--- src/rtl/bcd_display_pkg.sv ---
// Shared constants and types for the two-digit multiplexed 7-segment driver.
// Segment codes are ordered {g,f,e,d,c,b,a}, active high.
package bcd_display_pkg;

    localparam logic [6:0] SEG_0    = 7'h3F;
    localparam logic [6:0] SEG_1    = 7'h06;
    localparam logic [6:0] SEG_2    = 7'h5B;
    localparam logic [6:0] SEG_3    = 7'h4F;
    localparam logic [6:0] SEG_4    = 7'h66;
    localparam logic [6:0] SEG_5    = 7'h6D;
    localparam logic [6:0] SEG_6    = 7'h7D;
    localparam logic [6:0] SEG_7    = 7'h07;
    localparam logic [6:0] SEG_8    = 7'h7F;
    localparam logic [6:0] SEG_9    = 7'h6F;
    localparam logic [6:0] SEG_DASH = 7'h40;
    localparam logic [6:0] SEG_OFF  = 7'h00;

    typedef enum logic [1:0] {
        StShow = 2'd0,
        StOff  = 2'd1,
        StOn   = 2'd2
    } flash_state_e;

endpackage

--- src/rtl/bcd_display_mux_bcd_to_seg7.sv ---
// Combinational BCD to 7-segment decoder; non-decimal codes show a dash.
module bcd_to_seg7
    import bcd_display_pkg::*;
(
    input  logic [3:0] bcd,
    output logic [6:0] seg
);

    always_comb begin
        seg = SEG_DASH;
        case (bcd)
            4'd0:    seg = SEG_0;
            4'd1:    seg = SEG_1;
            4'd2:    seg = SEG_2;
            4'd3:    seg = SEG_3;
            4'd4:    seg = SEG_4;
            4'd5:    seg = SEG_5;
            4'd6:    seg = SEG_6;
            4'd7:    seg = SEG_7;
            4'd8:    seg = SEG_8;
            4'd9:    seg = SEG_9;
            default: seg = SEG_DASH;
        endcase
    end

endmodule

--- src/rtl/bcd_display_mux.sv ---
// Two-digit multiplexed common-cathode driver with anti-ghost blanking,
// leading-zero suppression and a post-load flash sequence.
module bcd_display_mux
    import bcd_display_pkg::*;
#(
    parameter int unsigned REFRESH_DIV  = 32,
    parameter int unsigned BLANK_CYCLES = 2,
    parameter int unsigned FLASH_PERIOD = 4096,
    parameter int unsigned FLASH_COUNT  = 3
) (
    input  logic       clk,
    input  logic       rst,
    input  logic       load,
    input  logic [3:0] digit10,
    input  logic [3:0] digit1,
    input  logic       blank_lz,
    output logic [6:0] seg,
    output logic [1:0] an,
    output logic       busy
);

    localparam logic [7:0]  RC_LAST    = 8'(REFRESH_DIV - 1);
    localparam logic [7:0]  BLANK      = 8'(BLANK_CYCLES);
    localparam logic [15:0] TIMER_LOAD = 16'(FLASH_PERIOD - 1);
    localparam bit          FLASH_EN   = (FLASH_COUNT > 0);
    localparam logic [7:0]  PAIRS_LOAD = FLASH_EN ? 8'(FLASH_COUNT - 1) : 8'd0;

    logic [3:0]   tens_q, units_q;
    logic [7:0]   rc_q;
    logic         slot_q;
    flash_state_e state_q;
    logic [15:0]  timer_q;
    logic [7:0]   pairs_q;

    logic [3:0] digit_mux;
    logic [6:0] seg_dec;
    logic       visible, lit, suppress;
    logic [1:0] an_d;
    logic [6:0] seg_d;

    assign digit_mux = slot_q ? tens_q : units_q;

    bcd_to_seg7 u_dec (
        .bcd (digit_mux),
        .seg (seg_dec)
    );

    // Only the tens digit is ever suppressed, so "00" still shows one zero.
    always_comb begin
        visible  = (rc_q >= BLANK);
        lit      = (state_q != StOff);
        suppress = slot_q && blank_lz && (tens_q == 4'd0);
        an_d     = 2'b00;
        if (visible && lit && !suppress) begin
            an_d = slot_q ? 2'b10 : 2'b01;
        end
        seg_d = (an_d != 2'b00) ? seg_dec : SEG_OFF;
    end

    always_ff @(posedge clk or posedge rst) begin
        if (rst) begin
            seg     <= SEG_OFF;
            an      <= 2'b00;
            busy    <= 1'b0;
            tens_q  <= 4'd0;
            units_q <= 4'd0;
            rc_q    <= 8'd0;
            slot_q  <= 1'b0;
            state_q <= StShow;
            timer_q <= 16'd0;
            pairs_q <= 8'd0;
        end else begin
            seg  <= seg_d;
            an   <= an_d;
            busy <= (state_q != StShow);

            if (rc_q == RC_LAST) begin
                rc_q   <= 8'd0;
                slot_q <= ~slot_q;
            end else begin
                rc_q <= rc_q + 8'd1;
            end

            if (load) begin
                tens_q  <= digit10;
                units_q <= digit1;
            end

            // A load restarts the sequence and wins over a same-cycle expiry.
            if (load && FLASH_EN) begin
                state_q <= StOff;
                timer_q <= TIMER_LOAD;
                pairs_q <= PAIRS_LOAD;
            end else begin
                unique case (state_q)
                    StShow: ;
                    StOff: begin
                        if (timer_q == 16'd0) begin
                            state_q <= StOn;
                            timer_q <= TIMER_LOAD;
                        end else begin
                            timer_q <= timer_q - 16'd1;
                        end
                    end
                    StOn: begin
                        if (timer_q == 16'd0) begin
                            if (pairs_q != 8'd0) begin
                                state_q <= StOff;
                                timer_q <= TIMER_LOAD;
                                pairs_q <= pairs_q - 8'd1;
                            end else begin
                                state_q <= StShow;
                            end
                        end else begin
                            timer_q <= timer_q - 16'd1;
                        end
                    end
                    default: state_q <= StShow;
                endcase
            end
        end
    end

endmodule

--- config.mk ---
export PLATFORM = ihp-sg13g2
export DESIGN_NAME = bcd_display_mux
export DESIGN_NICKNAME = d
export VERILOG_FILES = /design/src/rtl/bcd_display_pkg.sv /design/src/rtl/bcd_display_mux_bcd_to_seg7.sv /design/src/rtl/bcd_display_mux.sv
export SDC_FILE = /design/constraint.sdc
export NUM_CORES = 1
export LEC_CHECK = 0
export BUFFER_PORTS_ARGS = -buffer_cell sg13g2_buf_2
export CAP_MARGIN = 5
export CORE_UTILIZATION = 53
export DETAILED_ROUTE_END_ITERATION = 16
export PLACE_DENSITY = 0.79
export SLEW_MARGIN = 20
export SYNTH_ARGS = -nofsm -noshare
export SYNTH_HDL_FRONTEND = slang
export SYNTH_SLANG_ARGS = --single-unit
--- constraint.sdc ---
create_clock -name clk -period 1.4 [get_ports clk]
set_input_delay 0.21 -clock clk [delete_from_list [all_inputs] [get_ports clk]]
set_output_delay 0.21 -clock clk [all_outputs]
set_load 0.005 [all_outputs]
* Word-level counts from Yosys, hierarchy flattened
Memory sizes are Yosys's and may differ from the RTL's.
Index checks and enable logic that the tools add are counted.
** Storage, ports and cells
- Flip-flop bits (word level) :: 53
- ROM bits :: 112
- Input port bits :: 12
- Output and inout bits :: 10
- Memories :: 1
** Operators by class
- Add/sub/neg operators :: 3
- Magnitude comparators :: 1
- Equality and inequality tests :: 8
- Muxes and demuxes :: 19
- Bitwise gates (word level) :: 1
- Reduce and logical (&&, ||, !) cells :: 18
** Memory list
- (no name shown) :: words 16, width 7, read ports 1, clocked after memory_dff 0, write ports 0, line bcd_display_mux_bcd_to_seg7.sv:11 : case (bcd)
** Operators by type and width (count)
- 2-to-1 mux 16 bit :: 4
- 2-to-1 mux 8 bit :: 5
- case mux 16 bit (2 select lines) :: 1
- logical NOT 16 bit :: 1
- subtractor 16 x 1 -> 16 bit, second input constant :: 1
- 2-to-1 mux 2 bit :: 5
- nonzero test 2 bit :: 5
- adder 8 x 1 -> 8 bit, second input constant :: 1
- == test 8 x 5 -> 1 bit, second input constant :: 1
- greater-or-equal comparator 8 x 2 -> 1 bit, second input constant :: 1
- nonzero test 8 bit :: 1
- subtractor 8 x 1 -> 8 bit, second input constant :: 1
- 2-to-1 mux 7 bit :: 1
- inequality test 3 bit, second input constant :: 2
- case mux 2 bit (3 select lines) :: 1
- AND reduction 3 bit :: 2
- logical AND 1 bit :: 4
- logical NOT 4 bit :: 1
- 2-to-1 mux 4 bit :: 1
- inequality test 4 bit, second input constant :: 1
- nonzero test 3 bit :: 1
- == test 2 x 1 -> 1 bit, second input constant :: 1
- == test 2 bit, second input constant :: 1
- logical NOT 2 bit :: 1
- 6 further kinds :: 6

* Logic depth before layout (Yosys ltp)
Gate-level depths: netlist (run 1).
- Word-level depth :: 7
- Gate-level depth with buffers :: 6
- Mapped depth without buffers :: 5

* By module
From an unflattened synthesis (run 1), not the netlist that was laid out.
** Unflattened totals
- Cells, all modules :: 251
- Area, all modules :: 4668.4 um2
** Modules (own cells, without submodules)
- bcd_display_mux :: instances 1, cells each 229, area each 4401.7 um2, sequential area each 2596.4 um2
- bcd_to_seg7 :: instances 1, cells each 22, area each 266.7 um2, sequential area each 0.0 um2

* Worst setup path before layout (run 1)
Ideal clock, no wire load.
- Path type :: reg-to-reg
- Start :: register timer_q[7]
- End :: register pairs_q[5]
- Data arrival time :: 1.172 ns
- Required time :: 1.278 ns
- Setup slack :: 0.106 ns
- Stages on the path, launching flop included :: 6
- Period minus slack after synthesis :: 1.294 ns
- Cell sequence :: dfrbpq_1 or4_1 nor4_2 nand3_1 nor3_2 mux2_1
** Between the ends
- Word-level cells in the longest chain between the ends :: 3
** Ends and longest elaborated chain
- start: declaration :: line bcd_display_mux.sv:32 : logic [15:0] timer_q;
- start signal: assignment :: line bcd_display_mux.sv:102 : timer_q <= timer_q - 16'd1;
- start signal: assignment :: line bcd_display_mux.sv:115 : timer_q <= timer_q - 16'd1;
- logical NOT 16 bit :: line bcd_display_mux.sv:106 : if (timer_q == 16'd0) begin
- nonzero test 2 bit (no source line)
- AND reduction 3 bit (no source line)
- end signal: assignment :: line bcd_display_mux.sv:110 : pairs_q <= pairs_q - 8'd1;
- end: declaration :: line bcd_display_mux.sv:33 : logic [7:0] pairs_q;
No other way between the ends.
A chain may end at the register's enable or synchronous reset.

* Worst setup path after layout (run 1)
- Start :: register timer_q[7]
- End :: register pairs_q[6]
The elaborated chain is that of the path after synthesis.

==> qor.yml, run 1 <==
worst_hold_path:
  hold_path_depth: 2
  hold_end: "units_q[2]"
  hp-start: "digit1[2]"
  hp-class: "in -> reg"
power_and_ir_drop:
  p_sw_mw: 0.4034
  seq_power_share_pct: 74.6
  pwr_density_cell_nw_per_um2: 523.9
  irDropWorstVdd_mv: 4.611
  sw_frac_of_total_pct: 14.95
  combPwrFrac_pct: 4.7
  total_power_mw: 2.698
  leakage_nw: 228.5
  clock_power_share_pct: 20.6
  p_int_mw: 2.294
detailed_routing:
  ant_nets: 0
  drt_iter0_drc: 77
  drt-wirelength-per-cell_um: 23.22
  finalWirelength_mm: 7.105
  drtPass1Iterations: 4
  via_per_inst: 6.487
  vias: 1985
  drc: 0
floorplan:
  initial_utilization_pct: 54.83
  ioPinCount: 22
  taps: 0
  num_rows: 24
  die_area_um2: 16510
  core_area_um2: 8448
  die_h_um: 128.5
  die_w_um: 128.5
sta:
  fin_ws_ps: 96.80
  hold_violations: 0
  period_share_pct: 93.09
  slew_headroom_pct: 88.11
  drv_fanout: 0
  slew_violations: 0
  setup-violations-final: 0
  period_minus_slack_ps: 1303
  worstMarginPinSlew_ps: 298.2
  rsz0062_at_grt: "false"
  whs_ps: 166.1
  fin_setup_tns_ps: 0
  skew_ps: 6.263
  fmax_mhz: 767.3
worst_setup_path:
  r2r-end: "pairs_q[6]"
  r2r.worst_path.cells: 6
  path_cells: "or4_1 > nor4_2 > buf_2 > nand4_1 > or3_1 > a21oi_1"
  worst_setup_path_end_kind: "register"
  reg2reg_from: "timer_q[7]"
  cpPeakStageDelay_ps: 260
  critPathLaunch: "timer_q[7]"
  required_ps: 1510
  criticalPathCategory: "reg -> reg"
  cp_max_fo: 5
  crit_arrival_ps: 1410
  start_kind: "register"
  reg2reg_setup_slack_ps: 100
  cp_slowest_cell: "or4_1"
global_routing:
  antenna_found_initial: 0
  gr-total-overflow: 0
  grt_pass1_vias: 1953
  grt_max_degree: 9
  grt_pass1_wl_mm: 11.57
  grtUsageTotal_pct: 6.306
finish:
  antenna_cells: 0
  fillers: 445
  utilization_pct: 60.95
  fin_cells: 306
  drive_gt1_share_pct: 13.40
  nets: 317
  fin_area_um2: 5149
  area_delta_synth_final_pct: 11.16
placement:
  io_buffers: 21
  dp_slack_ps: 83.61
  dp_hpwl_mm: 5.352
  dp_cells: 292
  placed_area_um2: 4961
  routabilityCongestion: 0.4628
yosys:
  synth_top_cells_by_area: "dfrbpq_1 (56%), mux2_1 (5.5%), o21ai_1 (4.3%), nor2_1 (3.1%), nand2_1 (2.7%)"
  ys_types: 29
  synth_area_um2: 4632
  yosysWarnings: 1
  yosysSeqAreaShare_pct: 56.05
  yosysTopAreaCell: "dfrbpq_1"
  avgSynthCellArea_um2: 18.53
  synthCells: 250
  synth_nets: 262
  ys_ff_latch: 53
  synth_top_area_share_pct: 56.05
cts:
  htreeDepth: 3
  cts_sinks: 53
  numCtsBuffers: 9
  ctsLongestPathBuffers: 2
  hold_buffers: 0
  path_clk_slew_ps: 50
  insertion_delay_ps: 230
  cts_tree: "built"
  cts_root_buffer: "buf_4"
status:
  status: "completed"
flow_run:
  cap_violations: 0
[placed cells by master, fill, tap and decap left out, drive strengths merged, types with 6 or more instances in the layout]
| cell type | n |
|---|---|
| o21ai | 22 |
| nor4 | 10 |
| nand2 | 17 |
| dfrbpq | 53 |
| nand3 | 9 |
| a21o | 6 |
| or2 | 8 |
| or4 | 6 |
| buf | 60 |
| inv | 16 |
| a21oi | 12 |
| mux2 | 14 |
| nor2 | 20 |
| nor3 | 11 |
| xnor2 | 6 |
[how the worst max path moves through the flow]
stage | slack (ps) | endpoint | depth (start not counted)
finish | 100 | pairs_q[6] | 6
global route | 2 | timer_q[6] | 6
CTS | 60 | pairs_q[6] | 6
detailed placement | 80 | pairs_q[6] | 6
global placement | 130 | pairs_q[6] | 6
floorplan | 50 | an[0] | 1
[flip-flops by register name, indices dropped and copies added (netlist names)]
register and count:
timer_q 16, pairs_q 8, rc_q 8, seg 7
tens_q 4, units_q 4, an 2, state_q 2
busy 1, slot_q 1
[layout make-up]
type                       count  area, µm²  area share [%]
multi-input combinational    177       1916           37.21
inverter                      13      70.76           1.374
timing repair buffer          51      419.1           8.140
clock buffer                   9      130.6           2.537
clock inverter                 3      16.33          0.3171
sequential                    53       2596           50.42
[critical path: cells and delay by family, from the launching register on]
| family | cells | cell delay, ps |
|---|---|---|
| simple gates | 4 | 770 |
| flops | 1 | 210 |
| buf+inv | 1 | 130 |
| compound gates | 1 | 70 |
[synth_stat cells, drive strengths merged]
| cell type | number |
|---|---|
| and3 | 2 |
| xnor2 | 6 |
| or4 | 6 |
| dfrbpq | 53 |
| nor2b | 4 |
| o21ai | 22 |
| nand2b | 5 |
| nor4 | 10 |
| a22oi | 3 |
| mux2 | 14 |
| nand3 | 9 |
| nor3 | 11 |
| inv | 13 |
| a21oi | 12 |
| xor2 | 5 |
| buf | 7 |
| nand4 | 4 |
| a21o | 6 |
| and2 | 3 |
| nand2 | 17 |
| a221oi | 5 |
| or3 | 5 |
| or2 | 8 |
| nor2 | 20 |
[per-layer routing]
layer | vias to the layer above | wire (µm) | GRT usage (%)
Metal2 | 891 | 3906 | 16.83
Metal1 | 1047 | - | -
Metal3 | 45 | 2979 | 9.229
Metal4 | 2 | 215 | 0.08658
Metal5 | - | 3 | 0
[what timing repair did]
item / in CTS / in global routing
setup endpoints to repair: 0 / 8
endpoints found under the hold margin: 0 / 0
setup buffers: 0 / 2
resized for setup: 0 / 3
[power by group through the flow]
| stage | clock, mW | sequential (mW) | combinational, mW |
|---|---|---|---|
| finish | 0.557 | 2.01 | 0.127 |
| global placement | 0 | 2.04 | 0.121 |
| global route | 0.634 | 2.01 | 0.141 |
| CTS | 0.573 | 2.01 | 0.127 |
| floorplan | 0 | 2.04 | 0.0867 |
| detailed placement | 0 | 2.04 | 0.126 |
[logic make-up (layout without fill, tap and decap cells)]
family	Yosys count	after routing	share of synthesized area, %
and+or+nand+nor	104	104	21.43
DFF	53	53	56.05
AOI/OAI and AO/OA	48	48	10.61
buffers and inverters	20	76	2.977
muxes	14	14	5.484
xor gates and xnor gates	11	11	3.447
(Power assumes the default switching activity.)
==> run 2: changes to the inputs <==
--- a/config.mk
+++ b/config.mk
@@ -5,11 +5,11 @@
 export SDC_FILE = /design/constraint.sdc
 export NUM_CORES = 1
 export LEC_CHECK = 0
-export BUFFER_PORTS_ARGS = -buffer_cell sg13g2_buf_2
 export CAP_MARGIN = 5
-export CORE_UTILIZATION = 53
+export CORE_UTILIZATION = 54
 export DETAILED_ROUTE_END_ITERATION = 16
-export PLACE_DENSITY = 0.79
+export DONT_BUFFER_PORTS = 1
+export PLACE_DENSITY = 0.78
 export SLEW_MARGIN = 20
 export SYNTH_ARGS = -nofsm -noshare
 export SYNTH_HDL_FRONTEND = slang
==> run 2 against run 1 <==
Effect of this change:
- sequential power barely moved
- first-iteration DRC count rose by 140%
- largest cell class unchanged
- maximum frequency fell by 0.91%
- via count fell by 4.4%
- flip-flop and latch count did not move
- critical path depth did not move
- clock power fell by 0.7%
- final cell count fell by 9.2%
- highest routed layer unchanged
- clock skew fell by 1.0 ps
- critical path type unchanged
- core utilization fell by 2.1 points
==> qor.yml, run 2 (same netlist as run 1, synthesis figures left out) <==
detailed_routing:
  drt_iter0_drc: 181
  ant_nets: 0
  wl_metal4_um: 206
  drc: 0
  drt-wirelength-per-cell_um: 24.41
  via_per_inst: 6.827
  vias: 1898
  wl_metal2_mm: 3.721
  drtPass1Iterations: 4
  finalWirelength_mm: 6.785
  dr_wl_metal3_mm: 2.853
worst_setup_path:
  path_cells: "or4_1 > nor4_2 > buf_1 > a221oi_1 > and3_1 > o21ai_1"
  criticalPathCategory: "reg -> reg"
  critPathBufInv: 1
  reg2reg_setup_slack_ps: 80
  worst_setup_path_end_kind: "register"
  r2r.worst_path.cells: 6
  cp_max_fo: 7
  cp.depth: 6
  start_kind: "register"
  r2r-end: "timer_q[6]"
  cp_slowest_cell: "or4_1"
  required_ps: 1510
  cpPeakStageDelay_ps: 280
  reg2reg_from: "timer_q[12]"
  crit_arrival_ps: 1420
  crit_family: "simple AND/OR/NAND/NOR gates"
flow_run:
  cap_violations: 0
floorplan:
  taps: 0
  initial_utilization_pct: 55.40
  ioPinCount: 22
  die_w_um: 127.6
  core_area_um2: 8361
  die_h_um: 127.6
  die_area_um2: 16290
  num_rows: 24
placement:
  dp_cells: 265
  io_buffers: 0
  dp_hpwl_mm: 5.164
  dp_slack_ps: 105.4
  routabilityCongestion: 0.4422
sta:
  setup-violations-final: 0
  whs_ps: 29.17
  slew_violations: 0
  fmax_mhz: 760.4
  skew_ps: 5.230
  slew_headroom_pct: 88.14
  worstMarginPinSlew_ps: 297.3
  rsz0062_at_grt: "false"
  period_share_pct: 93.94
  drv_fanout: 0
  fin_setup_tns_ps: 0
  fin_ws_ps: 84.88
  period_minus_slack_ps: 1315
  hold_violations: 0
cts:
  insertion_delay_ps: 230
  ctsLongestPathBuffers: 2
  hold_buffers: 0
  cts_tree: "built"
  path_clk_slew_ps: 50
  cts_root_buffer: "buf_4"
  numCtsBuffers: 9
  cts_sinks: 53
  htreeDepth: 3
finish:
  area_delta_synth_final_pct: 6.306
  final_cell_mix: "dfrbpq_1 (53), o21ai_1 (22), nor2_1 (20), nand2_1 (17), buf_1 (17)"
  largest_reg_flops: 16
  reg.largest.list: "timer_q: 16 flops, pairs_q: 8 flops, rc_q: 8 flops"
  nets: 289
  drive_gt1_share_pct: 7.554
  fillers: 418
  fin_cells: 278
  final_common_cell: "dfrbpq_1"
  antenna_cells: 0
  largest_register: "timer_q"
power_and_ir_drop:
  p_int_mw: 2.287
  sw_frac_of_total_pct: 14.48
  leakage_nw: 241.5
  combPwrFrac_pct: 4.1
  clock_power_share_pct: 20.7
  pwr_density_cell_nw_per_um2: 543.2
  seq_power_share_pct: 75.3
  irDropWorstVdd_mv: 3.124
  p_sw_mw: 0.3873
status:
  status: "completed"
global_routing:
  gr-total-overflow: 0
  antenna_found_initial: 0
  grt_pass1_wl_mm: 11.05
  grtUsageTotal_pct: 6.059
  grt_pass1_vias: 1850
  grt_max_degree: 27
worst_hold_path:
  hp-start: "load"
  hold_end: "pairs_q[6]"
  hp-class: "in -> reg"
  hold_path_depth: 1
run 2: cell types whose count changed in the layout (fill, tap and decap cells not counted):
cell / before / now
buf_1: 27 / 17
buf_2: 23 / 3
nor4_2: 3 / 2
buf_8: 0 / 2
nor3_1: 9 / 10
nor3_2: 2 / 1
nor4_1: 7 / 8
run 2: worst register-to-register path: cells and delay by family, from the launching register on:
family,cells,stage delay (ps)
AO/OA/AOI/OAI,2,230
buffers and inverters,1,170
flip-flops,1,210
AND/OR/NAND/NOR,3,570
run 2: layout make-up:
cell class                      count  area, µm²  area share (%)
Clock inverter                      3      16.33          0.3316
Sequential cell                    53       2596           52.73
Clock buffer                        9      130.6           2.653
Multi-Input combinational cell    177       1898           38.54
Timing Repair Buffer               23      212.3           4.311
Inverter                           13      70.76           1.437
run 2: power by group through the flow:
| stage | clock (mW) | sequential [mW] | combinational [mW] |
|---|---|---|---|
| 5_1_grt | 0.623 | 2.01 | 0.121 |
| 6_report | 0.553 | 2.01 | 0.109 |
| 2_1_floorplan | 0 | 2.04 | 0.0867 |
| 3_3_place_gp | 0 | 2.04 | 0.104 |
| 3_5_place_dp | 0 | 2.04 | 0.108 |
| 4_1_cts | 0.575 | 2.01 | 0.108 |
run 2: what timing repair did:
item | in CTS | in global routing
gates resized for setup | 0 | 1
setup buffers | 0 | 1
setup endpoints to repair | 0 | 2
run 2: worst max path at each step:
stage                            from         end  slack [ps]
final                     timer_q[12]  timer_q[6]          80
after global routing       timer_q[4]  pairs_q[1]          10
after CTS                  timer_q[4]  pairs_q[1]         100
after detailed placement   timer_q[7]  pairs_q[6]         110
after global placement     timer_q[7]  pairs_q[1]         150
after floorplan                   rst       an[0]          50
run 2: metal layers:
metal   up-vias  share of wire [%]  GRT usage [%]
Metal1      984                  -              -
Metal2      863                 55          16.37
Metal3       49                 42          8.787
Metal4        2                3.0              0
Metal5        -              0.044              0
run 2: through the flow:
stage	util, %	total power, mW	cell area (µm²)
2_1_floorplan	-	2.122	4632
3_3_place_gp	57.03	2.142	4768
3_5_place_dp	57.03	2.148	4768
4_1_cts	58.79	2.696	4915
5_1_grt	58.90	2.757	4924
6_report	58.90	2.675	4924
==> run 3: changes to the inputs <==
--- a/config.mk
+++ b/config.mk
@@ -6,10 +6,10 @@
 export NUM_CORES = 1
 export LEC_CHECK = 0
 export CAP_MARGIN = 5
-export CORE_UTILIZATION = 54
+export CORE_UTILIZATION = 35
 export DETAILED_ROUTE_END_ITERATION = 16
 export DONT_BUFFER_PORTS = 1
-export PLACE_DENSITY = 0.78
+export PLACE_DENSITY = 0.54
 export SLEW_MARGIN = 20
 export SYNTH_ARGS = -nofsm -noshare
 export SYNTH_HDL_FRONTEND = slang
==> run 3 against run 2 <==
Effect of this change:
- first-iteration DRC count shrank 53%
- setup slack lost 2.2 ps
- worst hold slack lost 4.5 ps
- die area grew 38%
- sequential share of layout area shrank 0.097 points
- critical path depth is the same
- non-clock buffer count grew 3
- highest routed layer is now Metal4
- critical path type unchanged
==> qor.yml, run 3 (same netlist as run 1, synthesis figures left out) <==
sta:
  period_share_pct: 94.09
  drv_fanout: 0
  hold_violations: 0
  setup-violations-final: 0
  fin_setup_tns_ps: 0
  fmax_mhz: 759.1
  slew_violations: 0
  period_minus_slack_ps: 1317
  rsz0062_at_grt: "false"
  slew_headroom_pct: 86.96
  whs_ps: 24.67
  skew_ps: 3.931
  worstMarginPinSlew_ps: 327.0
finish:
  drive_gt1_share_pct: 6.050
  nets: 292
  area_delta_synth_final_pct: 6.502
  fillers: 811
  final_common_cell: "dfrbpq_1"
  largest_reg_flops: 16
  final_cell_mix: "dfrbpq_1 (53), buf_1 (24), o21ai_1 (22), nor2_1 (20), nand2_1 (17)"
  antenna_cells: 0
  reg.largest.list: "timer_q: 16 flops, pairs_q: 8 flops, rc_q: 8 flops"
  fin_cells: 281
  largest_register: "timer_q"
power_and_ir_drop:
  combPwrFrac_pct: 4.0
  sw_frac_of_total_pct: 14.38
  p_int_mw: 2.286
  clock_power_share_pct: 20.7
  seq_power_share_pct: 75.3
  irDropWorstVdd_mv: 3.091
  p_sw_mw: 0.3839
  leakage_nw: 525.1
  pwr_density_cell_nw_per_um2: 541.3
floorplan:
  die_w_um: 150.0
  core_area_um2: 13010
  die_area_um2: 22510
  ioPinCount: 22
  taps: 0
  die_h_um: 150.0
  num_rows: 30
  initial_utilization_pct: 35.61
worst_setup_path:
  cp_max_fo: 5
  cpPeakStageDelay_ps: 260
  criticalPathCategory: "reg -> reg"
  path_cells: "or4_1 > nor4_2 > buf_1 > nand4_1 > or3_1 > a21oi_1"
  reg2reg_from: "timer_q[7]"
  crit_arrival_ps: 1430
  cp_slowest_cell: "or4_1"
  r2r.worst_path.cells: 6
  reg2reg_setup_slack_ps: 80
  worst_setup_path_end_kind: "register"
  r2r-end: "pairs_q[6]"
  start_kind: "register"
  required_ps: 1510
detailed_routing:
  drt_iter0_drc: 85
  drc: 0
  drt-wirelength-per-cell_um: 24.19
  vias: 1834
  finalWirelength_mm: 6.798
  ant_nets: 0
  drtPass1Iterations: 4
  via_per_inst: 6.527
cts:
  ctsLongestPathBuffers: 2
  cts_setup_buffers: 0
  insertion_delay_ps: 230
  cts_root_buffer: "buf_4"
  hold_buffers: 0
  cts_sinks: 53
  htreeDepth: 3
  numCtsBuffers: 9
  cts_tree: "built"
  cts_resized: 0
  path_clk_slew_ps: 50
global_routing:
  gr-total-overflow: 0
  grt_pass1_vias: 1838
  grtUsageTotal_pct: 4.223
  grt_max_degree: 27
  antenna_found_initial: 0
  grt_pass1_wl_mm: 10.80
placement:
  dp_hpwl_mm: 5.025
  routabilityCongestion: 0.4384
  dp_cells: 268
  io_buffers: 0
worst_hold_path:
  hold_path_depth: 1
  hp-start: "load"
  hold_end: "state_q[1]"
  hp-class: "in -> reg"
flow_run:
  cap_violations: 0
status:
  status: "completed"
[run 3: power by group through the flow]
stage / clock network (mW) / registers (mW) / logic (mW)
finish: 0.553 / 2.01 / 0.106
global route: 0.624 / 2.01 / 0.118
CTS: 0.579 / 2.01 / 0.107
detailed placement: 0 / 2.04 / 0.107
global placement: 0 / 2.04 / 0.105
floorplan: 0 / 2.04 / 0.0867
[run 3: layout make-up]
type                    count  area [µm²]  share of cell area, %
multi-input cells         177        1898                  38.47
flip-flops and latches     53        2596                  52.63
clock inverters             3       16.33                 0.3310
repair buffers             26       221.4                  4.487
inverters                  13       70.76                  1.434
clock buffers               9       130.6                  2.648
[run 3: worst max-delay path by stage]
stage / startpoint / end / cells past startpoint
global route: timer_q[7] / pairs_q[6] / 6
global placement: timer_q[7] / pairs_q[6] / 6
finish: timer_q[7] / pairs_q[6] / 6
detailed placement: timer_q[7] / pairs_q[1] / 6
CTS: timer_q[7] / pairs_q[6] / 6
floorplan: rst / an[0] / 1
[run 3: critical path: cells and delay by family (launching register included)]
kind / cells / cell delay, ps
compound gates: 1 / 80
buf+inv: 1 / 150
flops: 1 / 210
simple gates: 4 / 750
[run 3: metrics by stage]
stage / worst slack, ps / area [µm²] / util [%] / power [mW]
global route: 7.224 / 4933 / 37.92 / 2.754
detailed placement: 76.48 / 4779 / 36.74 / 2.145
floorplan: 54.16 / 4632 / - / 2.122
finish: 82.69 / 4933 / 37.92 / 2.671
global placement: 150.7 / 4779 / 36.74 / 2.144
CTS: 71.56 / 4926 / 37.87 / 2.697
[run 3: metal layers]
layer	vias up	GRT usage, %	wire length [µm]
Metal5	-	0	0
Metal4	0	0	50
Metal3	15	6.882	3154
Metal2	823	10.39	3593
Metal1	996	-	-
